### src/rtl/countdown_timer.sv
// countdown_timer: loadable 1 Hz seconds countdown with start/pause, done pulse and MM:SS display scan
module countdown_timer #(
  parameter int TICK_CYCLES = 100000000,
  parameter int SCAN_DELAY  = 20000,
  parameter int MAX_SECONDS = 5999
) (
  input  logic        clk,
  input  logic        reset,
  input  logic        load,
  input  logic [12:0] load_seconds,
  input  logic        start,
  input  logic        pause,
  output logic [12:0] remaining,
  output logic        running,
  output logic        done,
  output logic [7:0]  tub_segments,
  output logic [3:0]  tub_select
);
  localparam int PW = TICK_CYCLES > 1 ? $clog2(TICK_CYCLES) : 1;
  localparam int SW = SCAN_DELAY > 1 ? $clog2(SCAN_DELAY) : 1;
  localparam logic [PW-1:0] TICK_MAX = PW'(TICK_CYCLES - 1);
  localparam logic [SW-1:0] SCAN_MAX = SW'(SCAN_DELAY - 1);
  localparam logic [12:0]   MAX_S    = 13'(MAX_SECONDS);

  typedef enum logic [1:0] {S_IDLE, S_RUN, S_PAUSED, S_EXPIRED} state_t;

  state_t          r_state;
  logic [12:0]     r_remaining;
  logic [PW-1:0]   r_presc;
  logic            r_done;
  logic [SW-1:0]   r_scan;
  logic [1:0]      r_idx;
  logic [7:0]      r_seg;
  logic [3:0]      r_sel;

  logic            w_wrap;
  logic [6:0]      w_min;
  logic [5:0]      w_sec;
  logic [3:0]      w_digit;

  assign w_wrap       = r_presc == TICK_MAX;
  assign w_min        = 7'(r_remaining / 13'd60);
  assign w_sec        = 6'(r_remaining % 13'd60);
  assign w_digit      = r_idx == 2'd0 ? 4'(w_min / 7'd10) :
                        r_idx == 2'd1 ? 4'(w_min % 7'd10) :
                        r_idx == 2'd2 ? 4'(w_sec / 6'd10) : 4'(w_sec % 6'd10);
  assign remaining    = r_remaining;
  assign running      = r_state == S_RUN;
  assign done         = r_done;
  assign tub_segments = r_seg;
  assign tub_select   = r_sel;

  function automatic logic [7:0] seg_code(input logic [3:0] d);
    case (d)
      4'd0:    seg_code = 8'hFC;
      4'd1:    seg_code = 8'h60;
      4'd2:    seg_code = 8'hDA;
      4'd3:    seg_code = 8'hF2;
      4'd4:    seg_code = 8'h66;
      4'd5:    seg_code = 8'hB6;
      4'd6:    seg_code = 8'hBE;
      4'd7:    seg_code = 8'hE0;
      4'd8:    seg_code = 8'hFE;
      4'd9:    seg_code = 8'hE6;
      default: seg_code = 8'h00;
    endcase
  endfunction

  // Countdown FSM: load beats everything, pause beats start in RUN, a pause on the wrap edge holds the prescaler at its top value
  always_ff @(posedge clk) begin
    r_done <= 1'b0;
    if (reset) begin
      r_state     <= S_IDLE;
      r_remaining <= '0;
      r_presc     <= '0;
    end else if (load) begin
      r_state     <= S_IDLE;
      r_remaining <= load_seconds > MAX_S ? MAX_S : load_seconds;
      r_presc     <= '0;
    end else if (r_state == S_RUN) begin
      if (pause) begin
        r_state <= S_PAUSED;
        r_presc <= w_wrap ? r_presc : r_presc + PW'(1);
      end else if (w_wrap) begin
        r_presc <= '0;
        if (r_remaining != 13'd0) r_remaining <= r_remaining - 13'd1;
        if (r_remaining == 13'd1) begin
          r_state <= S_EXPIRED;
          r_done  <= 1'b1;
        end
      end else begin
        r_presc <= r_presc + PW'(1);
      end
    end else if (start && r_remaining != 13'd0 && (r_state == S_IDLE || r_state == S_PAUSED)) begin
      r_state <= S_RUN;
    end
  end

  // Display scan: on each scan wrap latch the current digit, then advance the index
  always_ff @(posedge clk) begin
    if (reset) begin
      r_scan <= '0;
      r_idx  <= '0;
      r_seg  <= 8'h00;
      r_sel  <= 4'b0000;
    end else if (r_scan == SCAN_MAX) begin
      r_scan <= '0;
      r_idx  <= r_idx + 2'd1;
      r_seg  <= seg_code(w_digit);
      r_sel  <= 4'b1000 >> r_idx;
    end else begin
      r_scan <= r_scan + SW'(1);
    end
  end
endmodule

### config.mk
export PLATFORM = ihp-sg13g2
export DESIGN_NAME = countdown_timer
export DESIGN_NICKNAME = d
export VERILOG_FILES = /design/src/rtl/countdown_timer.sv
export SDC_FILE = /design/constraint.sdc
export NUM_CORES = 1
export LEC_CHECK = 0
export ABC_AREA = 1
export CORE_MARGIN = 22
export CORE_UTILIZATION = 48
export DETAILED_ROUTE_END_ITERATION = 8
export DONT_BUFFER_PORTS = 1
export PLACE_DENSITY_LB_ADDON = 0.1
export SKIP_CTS_REPAIR_TIMING = 1
export SLEW_MARGIN = 30
export SYNTH_ARGS = -nofsm -noshare
export SYNTH_HDL_FRONTEND = slang
export SYNTH_SLANG_ARGS = --single-unit
### constraint.sdc
create_clock -name clk -period 5.65 [get_ports clk]
set_clock_uncertainty 0.2 [all_clocks]
set_input_delay 0.565 -clock clk [delete_from_list [all_inputs] [get_ports clk]]
set_output_delay 0.565 -clock clk [all_outputs]
set_load 0.1 [all_outputs]
==> results of run 1 <==
-- per-layer routing --
| layer | vias up | routed length, um | track usage, % |
|---|---|---|---|
| Metal1 | 2375 | - | - |
| Metal2 | 1916 | 8340 | 17.6 |
| Metal3 | 119 | 6450 | 10.5 |
| Metal4 | 0 | 498 | 0 |
| Metal5 | - | 0 | 0 |
-- power groups by stage --
stage,clock [uW],combinational [uW],sequential (uW)
2_1_floorplan,0,201,729
3_3_place_gp,0,245,718
3_5_place_dp,0,252,719
4_1_cts,374,253,711
5_1_grt,396,286,712
6_report,364,255,711
-- flip-flops by register name, indices dropped and copies added, names as in the netlist --
signal and flops:
done 1, tub_select 4, r_scan 15, tub_segments 7
remaining 13, r_presc 27, r_idx 2, r_state 2
-- logic make-up after synthesis --
kind of cell,after synthesis
xor gates and xnor gates,10
and+or+nand+nor,396
DFF,71
other,2
AOI/OAI and AO/OA,89
buffers and inverters,117
-- layout make-up --
class / instances / area, um^2
Tie cell: 72 / 523
Clock inverter: 9 / 49.0
Multi-Input combinational cell: 495 / 4380
Sequential cell: 71 / 3480
Inverter: 104 / 581
Timing Repair Buffer: 16 / 116
Clock buffer: 17 / 392
Fill cell: 1044 / 8130
-- Yosys cell counts (all sizes together) --
| cell type | number |
|---|---|
| a21o | 4 |
| nand2 | 151 |
| buf | 13 |
| nand3 | 43 |
| nor2 | 104 |
| nor2b | 19 |
| nor4 | 5 |
| inv | 104 |
| tiehi | 1 |
| nand2b | 8 |
| a221oi | 3 |
| nand3b | 1 |
| and2 | 4 |
| nor3 | 47 |
| tielo | 1 |
| a22oi | 7 |
| or2 | 2 |
| nand4 | 12 |
| a21oi | 29 |
| dfrbpq | 71 |
| o21ai | 46 |
| xnor2 | 10 |
-- worst max-delay path: cells and delay by family, from the launching register on --
| family | cells | cell delay (ps) |
|---|---|---|
| AO/OA/AOI/OAI | 4 | 480 |
| XOR/XNOR | 1 | 190 |
| buffers and inverters | 1 | 390 |
| flip-flops | 1 | 200 |
| AND/OR/NAND/NOR | 39 | 3240 |
-- per-stage QoR --
stage,utilization (%),total power [uW],hold WS (ps),instances,cell area (um^2)
after floorplan,-,930,45.6,755,9090
after global placement,51.4,964,60.0,758,9080
after detailed placement,51.4,971,70.9,758,9080
after CTS,53.9,1340,69.0,784,9520
after global routing,53.9,1390,55.4,784,9520
final,53.9,1330,80.7,784,9520
-- worst max path at each step --
stage	start	endpoint	slack [ps]	cells after the start
floorplan	remaining[10]	tub_segments[4]	1120	51
global route	remaining[12]	tub_segments[7]	330	48
detailed placement	remaining[12]	tub_segments[1]	870	45
CTS	remaining[12]	tub_segments[1]	860	45
global placement	remaining[12]	tub_segments[1]	1080	46
finish	remaining[12]	tub_segments[1]	820	45
==> impl_metrics.py, run 1 <==
metrics = {
    "place": {
        "portBuffers": 0,
        "dp_hpwl_um": 12300,
        "pre_cts_slack_ps": 872,
        "place.gp.congestion": 0.510,
    },
    "worst_setup_path": {
        "cpMaxStageDelayCell": "buf_1",
        "worstReg2RegEnd": "tub_segments[1]",
        "end_kind": "flip-flop",
        "required_ps": 5670,
        "start_kind": "flip-flop",
        "critPathMostFrequentCell": "nand2_2",
        "reg2regPathDepth": 45,
        "cp_max_fo": 7,
        "cp.arrival_ps": 4850,
        "r2r_slack_ps": 820,
        "crit_type": "reg -> reg",
        "cpPeakStageDelay_ps": 390,
        "r2r_start": "remaining[12]",
    },
    "timing": {
        "finalSetupViolations": 0,
        "final_max_slew_viol_count": 0,
        "fin_crit_ps": 4830,
        "fin_ws_ps": 819,
        "slew_headroom_pct": 60.4,
        "rsz0062_at_grt": "false",
        "fmax_ghz": 0.207,
        "setup_tns_ps": 0,
        "tightestPinTransition_ps": 993,
        "hold_viol_final": 0,
        "drv_fanout": 1,
        "finalCritPeriodShare_pct": 85.5,
    },
    "clocking": {
        "clkTransAtPathRegs_ps": 30,
        "cts_buffers": 17,
        "clk_path_buf_depth": 2,
        "insertion_delay_ps": 340,
        "cts_sinks": 71,
        "clockRootBuffer": "buf_4",
        "cts_tree": "done",
        "htreeDepth": 4,
    },
    "routing": {
        "drt-initial-drc-count": 194,
        "wire_per_inst_um": 19.5,
        "wl_um": 15300,
        "num_vias": 4410,
        "dr.pass1.iters": 4,
        "post-route-drc-count": 0,
        "final_antenna_net_count": 0,
        "viasPerCell": 5.63,
    },
    "worst_hold_path": {
        "hold_class": "reg -> reg",
        "worst_hold_path.endpoint": "r_scan[0]",
        "worstHoldPathCells": 1,
        "min-delay-start": "r_scan[0]",
    },
    "run": {
        "max_cap_violations": 0,
    },
    "final_layout": {
        "fin_nets": 795,
        "mostFrequentLayoutCell": "inv_1",
        "drive_gt1_share_pct": 10.5,
        "n_antenna_cell": 0,
        "area_growth_syn_to_layout_pct": 11.0,
        "mostFrequentLayoutCells": "inv_1 (107), nand2_1 (105), nor2_1 (100)",
    },
    "synthesis": {
        "synth-xor-area-share_pct": 1.69,
        "netlist-cell-type-count": 31,
        "yosysSeqAreaShare_pct": 40.5,
        "netlist_area_mm2": 0.00858,
        "syn_inst": 685,
        "synth.top_cell.area_share_pct": 40.5,
        "yosys_warnings": 1,
        "yosys.area_share.simple_pct": 39.1,
        "yosys.area.top_type": "dfrbpq_1",
        "ys_top_cells_by_area": "dfrbpq_1 (41%), nand2_1 (8.9%), nor2_1 (8.5%), inv_1 (6.2%), nand2_2 (5.8%)",
        "synth_comb_area_leader": "simple AND/OR/NAND/NOR gates",
        "synth-compound-area-share_pct": 10.2,
        "synth_seq_cells": 71,
        "synth_mux_area_share_pct": 0,
        "avgSynthCellArea_um2": 12.5,
    },
    "status": {
        "outcome": "finished, violations left",
        "violations": "max-fanout violations",
    },
    "power_and_ir_drop": {
        "p_seq_share_pct": 53.4,
        "p_int_uw": 989,
        "p_clk_share_pct": 27.4,
        "power_frac_comb_pct": 19.2,
        "ir_worst_vdd_v": 0.00181,
        "p_sw_uw": 341,
        "power.density_mw_per_mm2": 140,
        "power.leakage_uw": 0.541,
        "swShare_pct": 25.6,
    },
    "global_route": {
        "antenna_found_initial": 0,
        "grt_pass1_vias": 4304,
        "grt-ovfl-total": 0,
        "grt_use_total_pct": 6.82,
        "grt_max_degree": 17,
        "grt_pass1_wl_um": 25000,
    },
    "floorplan": {
        "core_area_mm2": 0.0177,
        "die_area_mm2": 0.0316,
        "n_tap_cell": 0,
        "row_count": 35,
        "die_height_um": 178,
        "die_w_um": 178,
        "io_pins": 45,
        "start_util_pct": 48.6,
    },
}
(Power assumes the default switching activity.)
==> inputs of run 2 (changes only) <==
--- a/config.mk
+++ b/config.mk
@@ -5,7 +5,6 @@
 export SDC_FILE = /design/constraint.sdc
 export NUM_CORES = 1
 export LEC_CHECK = 0
-export ABC_AREA = 1
 export CORE_MARGIN = 22
 export CORE_UTILIZATION = 48
 export DETAILED_ROUTE_END_ITERATION = 8
==> impl_metrics.py, run 2 <==
metrics = {
    "clocking": {
        "insertion_delay_ps": 290,
        "cts_sinks": 71,
        "clkTransAtPathRegs_ps": 30,
        "cts_buffers": 17,
        "clk_path_buf_depth": 2,
        "htreeDepth": 4,
        "cts_tree": "done",
        "clockRootBuffer": "buf_8",
    },
    "routing": {
        "wl_um": 24100,
        "post-route-drc-count": 0,
        "dr.pass1.iters": 5,
        "num_vias": 6562,
        "drt-initial-drc-count": 442,
        "wire_per_inst_um": 24.6,
        "viasPerCell": 6.72,
        "final_antenna_net_count": 0,
    },
    "worst_setup_path": {
        "r2r_slack_ps": 830,
        "start_kind": "flip-flop",
        "end_kind": "flip-flop",
        "r2r_start": "remaining[12]",
        "required_ps": 5620,
        "cp.arrival_ps": 4780,
        "reg2regPathDepth": 20,
        "cp_max_fo": 8,
        "worstReg2RegEnd": "tub_segments[1]",
        "crit_type": "reg -> reg",
    },
    "timing": {
        "setup_tns_ps": 0,
        "fin_crit_ps": 4820,
        "slew_headroom_pct": 62.3,
        "finalSetupViolations": 0,
        "finalCritPeriodShare_pct": 85.2,
        "tightestPinTransition_ps": 945,
        "hold_viol_final": 0,
        "fmax_ghz": 0.208,
        "rsz0062_at_grt": "false",
        "drv_fanout": 1,
        "final_max_slew_viol_count": 0,
    },
    "status": {
        "outcome": "finished, violations left",
        "violations": "max-fanout violations",
    },
    "final_layout": {
        "fillers": 1465,
        "drive_gt1_share_pct": 6.24,
        "fin_nets": 988,
        "top_register": "r_presc",
        "n_antenna_cell": 0,
        "largest_reg_flops": 27,
        "area_growth_syn_to_layout_pct": 5.59,
        "mostFrequentLayoutCell": "nor2_1",
        "mostFrequentLayoutCells": "nor2_1 (111), nand2_1 (84), o21ai_1 (73)",
        "final_cell_area_mm2": 0.0127,
    },
    "floorplan": {
        "core_area_mm2": 0.0244,
        "start_util_pct": 49.1,
        "die_height_um": 202,
        "n_tap_cell": 0,
        "row_count": 41,
        "die_w_um": 202,
        "io_pins": 45,
        "die_area_mm2": 0.0408,
    },
    "synthesis": {
        "synthFlopType": "dfrbpq_1",
        "ys_top_cells_by_count": "nor2_1 (111), nand2_1 (84), o21ai_1 (73), dfrbpq_1 (71), a21oi_1 (70)",
        "netlist_area_mm2": 0.0120,
        "avgSynthCellArea_um2": 13.0,
        "netlist-cell-type-count": 44,
        "syn_inst": 919,
        "yosys.area.top_type": "dfrbpq_1",
        "yosysSeqAreaShare_pct": 29.0,
        "synth.top_cell.area_share_pct": 29.0,
        "yosys_warnings": 1,
        "synth_seq_cells": 71,
        "synth.most_common_cell": "nor2_1",
        "ys_top_cells_by_area": "dfrbpq_1 (29%), nor2_1 (6.7%), o21ai_1 (5.5%), a21oi_1 (5.3%), nand2_1 (5.1%)",
    },
    "power_and_ir_drop": {
        "p_seq_share_pct": 42.9,
        "p_clk_share_pct": 36.5,
        "power.leakage_uw": 0.780,
        "p_int_uw": 1230,
        "p_sw_uw": 429,
        "power.density_mw_per_mm2": 131,
        "swShare_pct": 25.8,
        "power_frac_comb_pct": 20.6,
        "ir_worst_vdd_v": 0.00178,
    },
    "worst_hold_path": {
        "min-delay-start": "r_scan[0]",
        "hold_class": "reg -> reg",
        "worst_hold_path.endpoint": "r_scan[0]",
        "worstHoldPathCells": 1,
    },
    "global_route": {
        "grt_max_degree": 28,
        "grt_use_total_pct": 7.85,
        "grt-ovfl-total": 0,
        "grt_pass1_vias": 6274,
        "grt_pass1_wl_um": 39100,
        "antenna_found_initial": 0,
    },
    "place": {
        "place_area_mm2": 0.0119,
        "dp_hpwl_um": 18800,
        "place.gp.congestion": 0.520,
        "portBuffers": 0,
    },
    "run": {
        "max_cap_violations": 0,
    },
}
[run 2: changes by cell type in the layout (fill, tap and decap cells not counted), moves of 21 or more]
| cell | delta |
|---|---|
| o21ai_1 | +27 |
| inv_1 | -63 |
| nand2_2 | -42 |
| and2_1 | +21 |
| a221oi_1 | +37 |
| nand2_1 | -21 |
| a21oi_1 | +46 |
| xor2_1 | +22 |
| nor3_1 | -21 |
| buf_1 | +33 |
[run 2: worst max-delay path: stages (launching register included)]
cell,delay [ps]
dfrbpq_1,480
buf_1,250
nand2_1,160
a21o_2,190
a22oi_1,260
o21ai_1,290
a22oi_1,260
a221oi_1,90
a221oi_1,420
nand3_1,320
a21oi_2,150
buf_1,180
buf_1,200
nor4_2,100
nor4_2,180
and2_1,140
nor2_1,50
o21ai_1,350
nor2b_1,170
a21o_1,150
o21ai_1,80
[run 2: worst max path at each step]
stage                       start         endpoint  slack, ps  cells past startpoint
floorplan           remaining[12]  tub_segments[3]       2110                     24
global placement    remaining[10]  tub_segments[4]       1140                     20
detailed placement  remaining[12]  tub_segments[1]        940                     20
CTS                 remaining[12]  tub_segments[1]        890                     20
global route        remaining[12]  tub_segments[1]        490                     20
finish              remaining[12]  tub_segments[1]        830                     20
[run 2: power by group through the flow]
| stage | clock network [uW] | registers (uW) | logic, uW |
|---|---|---|---|
| after detailed placement | 0 | 720 | 333 |
| after floorplan | 0 | 722 | 296 |
| final | 606 | 714 | 342 |
| after global routing | 638 | 715 | 376 |
| after global placement | 0 | 720 | 329 |
| after CTS | 618 | 714 | 334 |
[run 2: routing by layer]
metal	GRT usage (%)	routed length [um]	part of all wire [%]	up-vias
Metal1	-	-	-	3296
Metal2	20.7	12800	53	3001
Metal3	11.6	10100	42	265
Metal4	0.107	1160	4.8	0
Metal5	0	0	0	-
[run 2: area by class of cell]
class | instances | area (um^2) | area share [%]
inverters | 36 | 198 | 1.56
flip-flops and latches | 71 | 3480 | 27.5
clock inverters | 9 | 49.0 | 0.387
tie cells | 72 | 523 | 4.13
repair buffers | 52 | 383 | 3.03
clock buffers | 17 | 749 | 5.92
multi-input cells | 720 | 7270 | 57.5
[run 2: stage by stage]
step	power (uW)	cells	worst slack (ps)	hold WS [ps]	utilization (%)
floorplan	1020	989	2110	64.4	-
global placement	1050	951	1140	79.0	48.6
detailed placement	1050	951	939	93.7	48.6
CTS	1670	977	894	102	51.9
global route	1730	977	488	115	51.9
finish	1660	977	834	97.1	51.9
[run 2: kinds of logic after synthesis]
| logic type | after synthesis | share of synthesized area, % |
|---|---|---|
| simple gates | 422 | 31.8 |
| compound gates | 238 | 21.3 |
| buf+inv | 126 | 10.2 |
| flops | 71 | 29.0 |
| xor+xnor | 50 | 6.06 |
| mux | 10 | 1.51 |
| other cells | 2 | 0.121 |
==> inputs of run 3 (changes only) <==
--- a/config.mk
+++ b/config.mk
@@ -6,10 +6,11 @@
 export NUM_CORES = 1
 export LEC_CHECK = 0
 export CORE_MARGIN = 22
-export CORE_UTILIZATION = 48
+export CORE_UTILIZATION = 45
 export DETAILED_ROUTE_END_ITERATION = 8
 export DONT_BUFFER_PORTS = 1
 export PLACE_DENSITY_LB_ADDON = 0.1
+export RECOVER_POWER = 25
 export SKIP_CTS_REPAIR_TIMING = 1
 export SLEW_MARGIN = 30
 export SYNTH_ARGS = -nofsm -noshare
==> impl_metrics.py, run 3 (synthesis results as in run 2) <==
metrics = {
    "power_and_ir_drop": {
        "p_clk_share_pct": 36.3,
        "p_int_uw": 1230,
        "ir_worst_vdd_v": 0.00205,
        "swShare_pct": 25.6,
        "power.density_mw_per_mm2": 131,
        "power_frac_comb_pct": 20.7,
        "power.leakage_uw": 0.878,
        "p_sw_uw": 423,
        "p_seq_share_pct": 43.0,
    },
    "status": {
        "violations": "max-fanout violations",
        "outcome": "finished, violations left",
    },
    "clocking": {
        "clk_path_buf_depth": 2,
        "cts_sinks": 71,
        "clockRootBuffer": "buf_8",
        "cts_buffers": 17,
        "clkTransAtPathRegs_ps": 30,
        "insertion_delay_ps": 300,
        "cts_tree": "done",
        "htreeDepth": 4,
    },
    "worst_setup_path": {
        "crit_path_start": "remaining[12]",
        "path_buf_inv": 2,
        "r2r_start": "remaining[12]",
        "cpPeakStageDelay_ps": 530,
        "cp.arrival_ps": 4770,
        "r2r_slack_ps": 850,
        "start_kind": "flip-flop",
        "required_ps": 5620,
        "reg2regPathDepth": 19,
        "crit_type": "reg -> reg",
        "cp-endpoint": "tub_segments[4]",
        "path_delay_family": "compound AO/OA/AOI/OAI gates",
        "worstReg2RegEnd": "tub_segments[4]",
        "crit_chain": "buf_1 -> nand2_1 -> a21o_2 -> a22oi_1 -> o21ai_1 -> a22oi_1 -> nor2_2 -> a221oi_1 -> nand3_1 -> a21o_2 -> buf_1 -> a21oi_1 -> nor4_2 -> nor3_1 -> nor2_1 -> o21ai_1 -> nor2b_1 -> a221oi_1 -> a21oi_1",
        "path_depth": 19,
        "cpMaxStageDelayCell": "dfrbpq_1",
        "end_kind": "flip-flop",
        "cp_max_fo": 8,
    },
    "floorplan": {
        "n_tap_cell": 0,
        "die_w_um": 207,
        "start_util_pct": 46.4,
        "die_area_mm2": 0.0429,
        "io_pins": 45,
        "die_height_um": 207,
        "core_area_mm2": 0.0258,
        "row_count": 42,
    },
    "routing": {
        "dr.pass1.iters": 4,
        "wl_um": 24000,
        "wire_per_inst_um": 24.6,
        "final_antenna_net_count": 0,
        "num_vias": 6566,
        "post-route-drc-count": 0,
        "viasPerCell": 6.74,
        "drt-initial-drc-count": 451,
    },
    "timing": {
        "setup_tns_ps": 0,
        "whs_ps": 85.4,
        "hold_viol_final": 0,
        "finalSetupViolations": 0,
        "fin_crit_ps": 4800,
        "drv_fanout": 1,
        "finalCritPeriodShare_pct": 85.0,
        "slew_headroom_pct": 62.1,
        "fmax_ghz": 0.208,
        "final_max_slew_viol_count": 0,
        "tightestPinTransition_ps": 951,
        "rsz0062_at_grt": "false",
        "fin_ws_ps": 846,
    },
    "final_layout": {
        "postLayoutCoreUtil_pct": 48.9,
        "fin_nets": 985,
        "mostFrequentLayoutCell": "nor2_1",
        "fillers": 1554,
        "top_register": "r_presc",
        "mostFrequentLayoutCells": "nor2_1 (111), nand2_1 (84), o21ai_1 (73)",
        "final_cell_area_mm2": 0.0126,
        "largest_reg_flops": 27,
        "n_antenna_cell": 0,
        "drive_gt1_share_pct": 5.95,
        "multi_input_area_mm2": 0.00727,
        "area_growth_syn_to_layout_pct": 5.36,
        "seq_area_mm2": 0.00348,
    },
    "worst_hold_path": {
        "hold_class": "reg -> reg",
        "min-delay-start": "r_presc[19]",
    },
    "place": {
        "pre_cts_slack_ps": 925,
        "dp_hpwl_um": 18900,
        "portBuffers": 0,
        "place.gp.congestion": 0.526,
        "place_area_mm2": 0.0118,
    },
    "global_route": {
        "grt_pass1_vias": 6365,
        "grt_pass1_wl_um": 39100,
        "grt_use_total_pct": 7.59,
        "grt_max_degree": 28,
        "antenna_found_initial": 0,
        "grt-ovfl-total": 0,
    },
    "run": {
        "max_cap_violations": 0,
    },
}
## run 3: layer usage
| metal | vias up | share of wire, % | track usage [%] | wire [um] |
|---|---|---|---|---|
| Metal4 | 0 | 4.7 | 0.271 | 1120 |
| Metal5 | - | 0 | 0 | 0 |
| Metal3 | 232 | 42 | 11.3 | 10100 |
| Metal1 | 3290 | - | - | - |
| Metal2 | 3044 | 53 | 19.8 | 12700 |
## run 3: power groups by stage
stage               Clock [uW]  Combinational [uW]  Sequential [uW]
finish                     601                 343              712
global route               633                 377              713
CTS                        612                 335              712
detailed placement           0                 334              718
global placement             0                 331              717
floorplan                    0                 296              722
## run 3: worst min path at each step
stage,end,cells past startpoint
6_report,r_presc[19],2
5_1_grt,r_presc[19],2
4_1_cts,r_presc[19],2
3_5_place_dp,r_presc[19],2
3_3_place_gp,r_scan[0],1
2_1_floorplan,r_presc[19],2
## run 3: area by class of cell
cell class,count,area share [%]
inverter,36,1.57
multi-input combinational,720,57.6
timing repair buffer,49,2.82
clock buffer,17,5.94
clock inverter,9,0.388
sequential,71,27.6
tie,72,4.14
## run 3: through the flow
stage,instances,total power [uW]
finish,974,1660
global route,974,1720
CTS,974,1660
detailed placement,948,1050
global placement,948,1050
floorplan,989,1020
## run 3: tightest hold or removal path: stages, from the launching register on
cell	delay [ps]
dfrbpq_1	180
a21oi_1	40
nor3_1	30
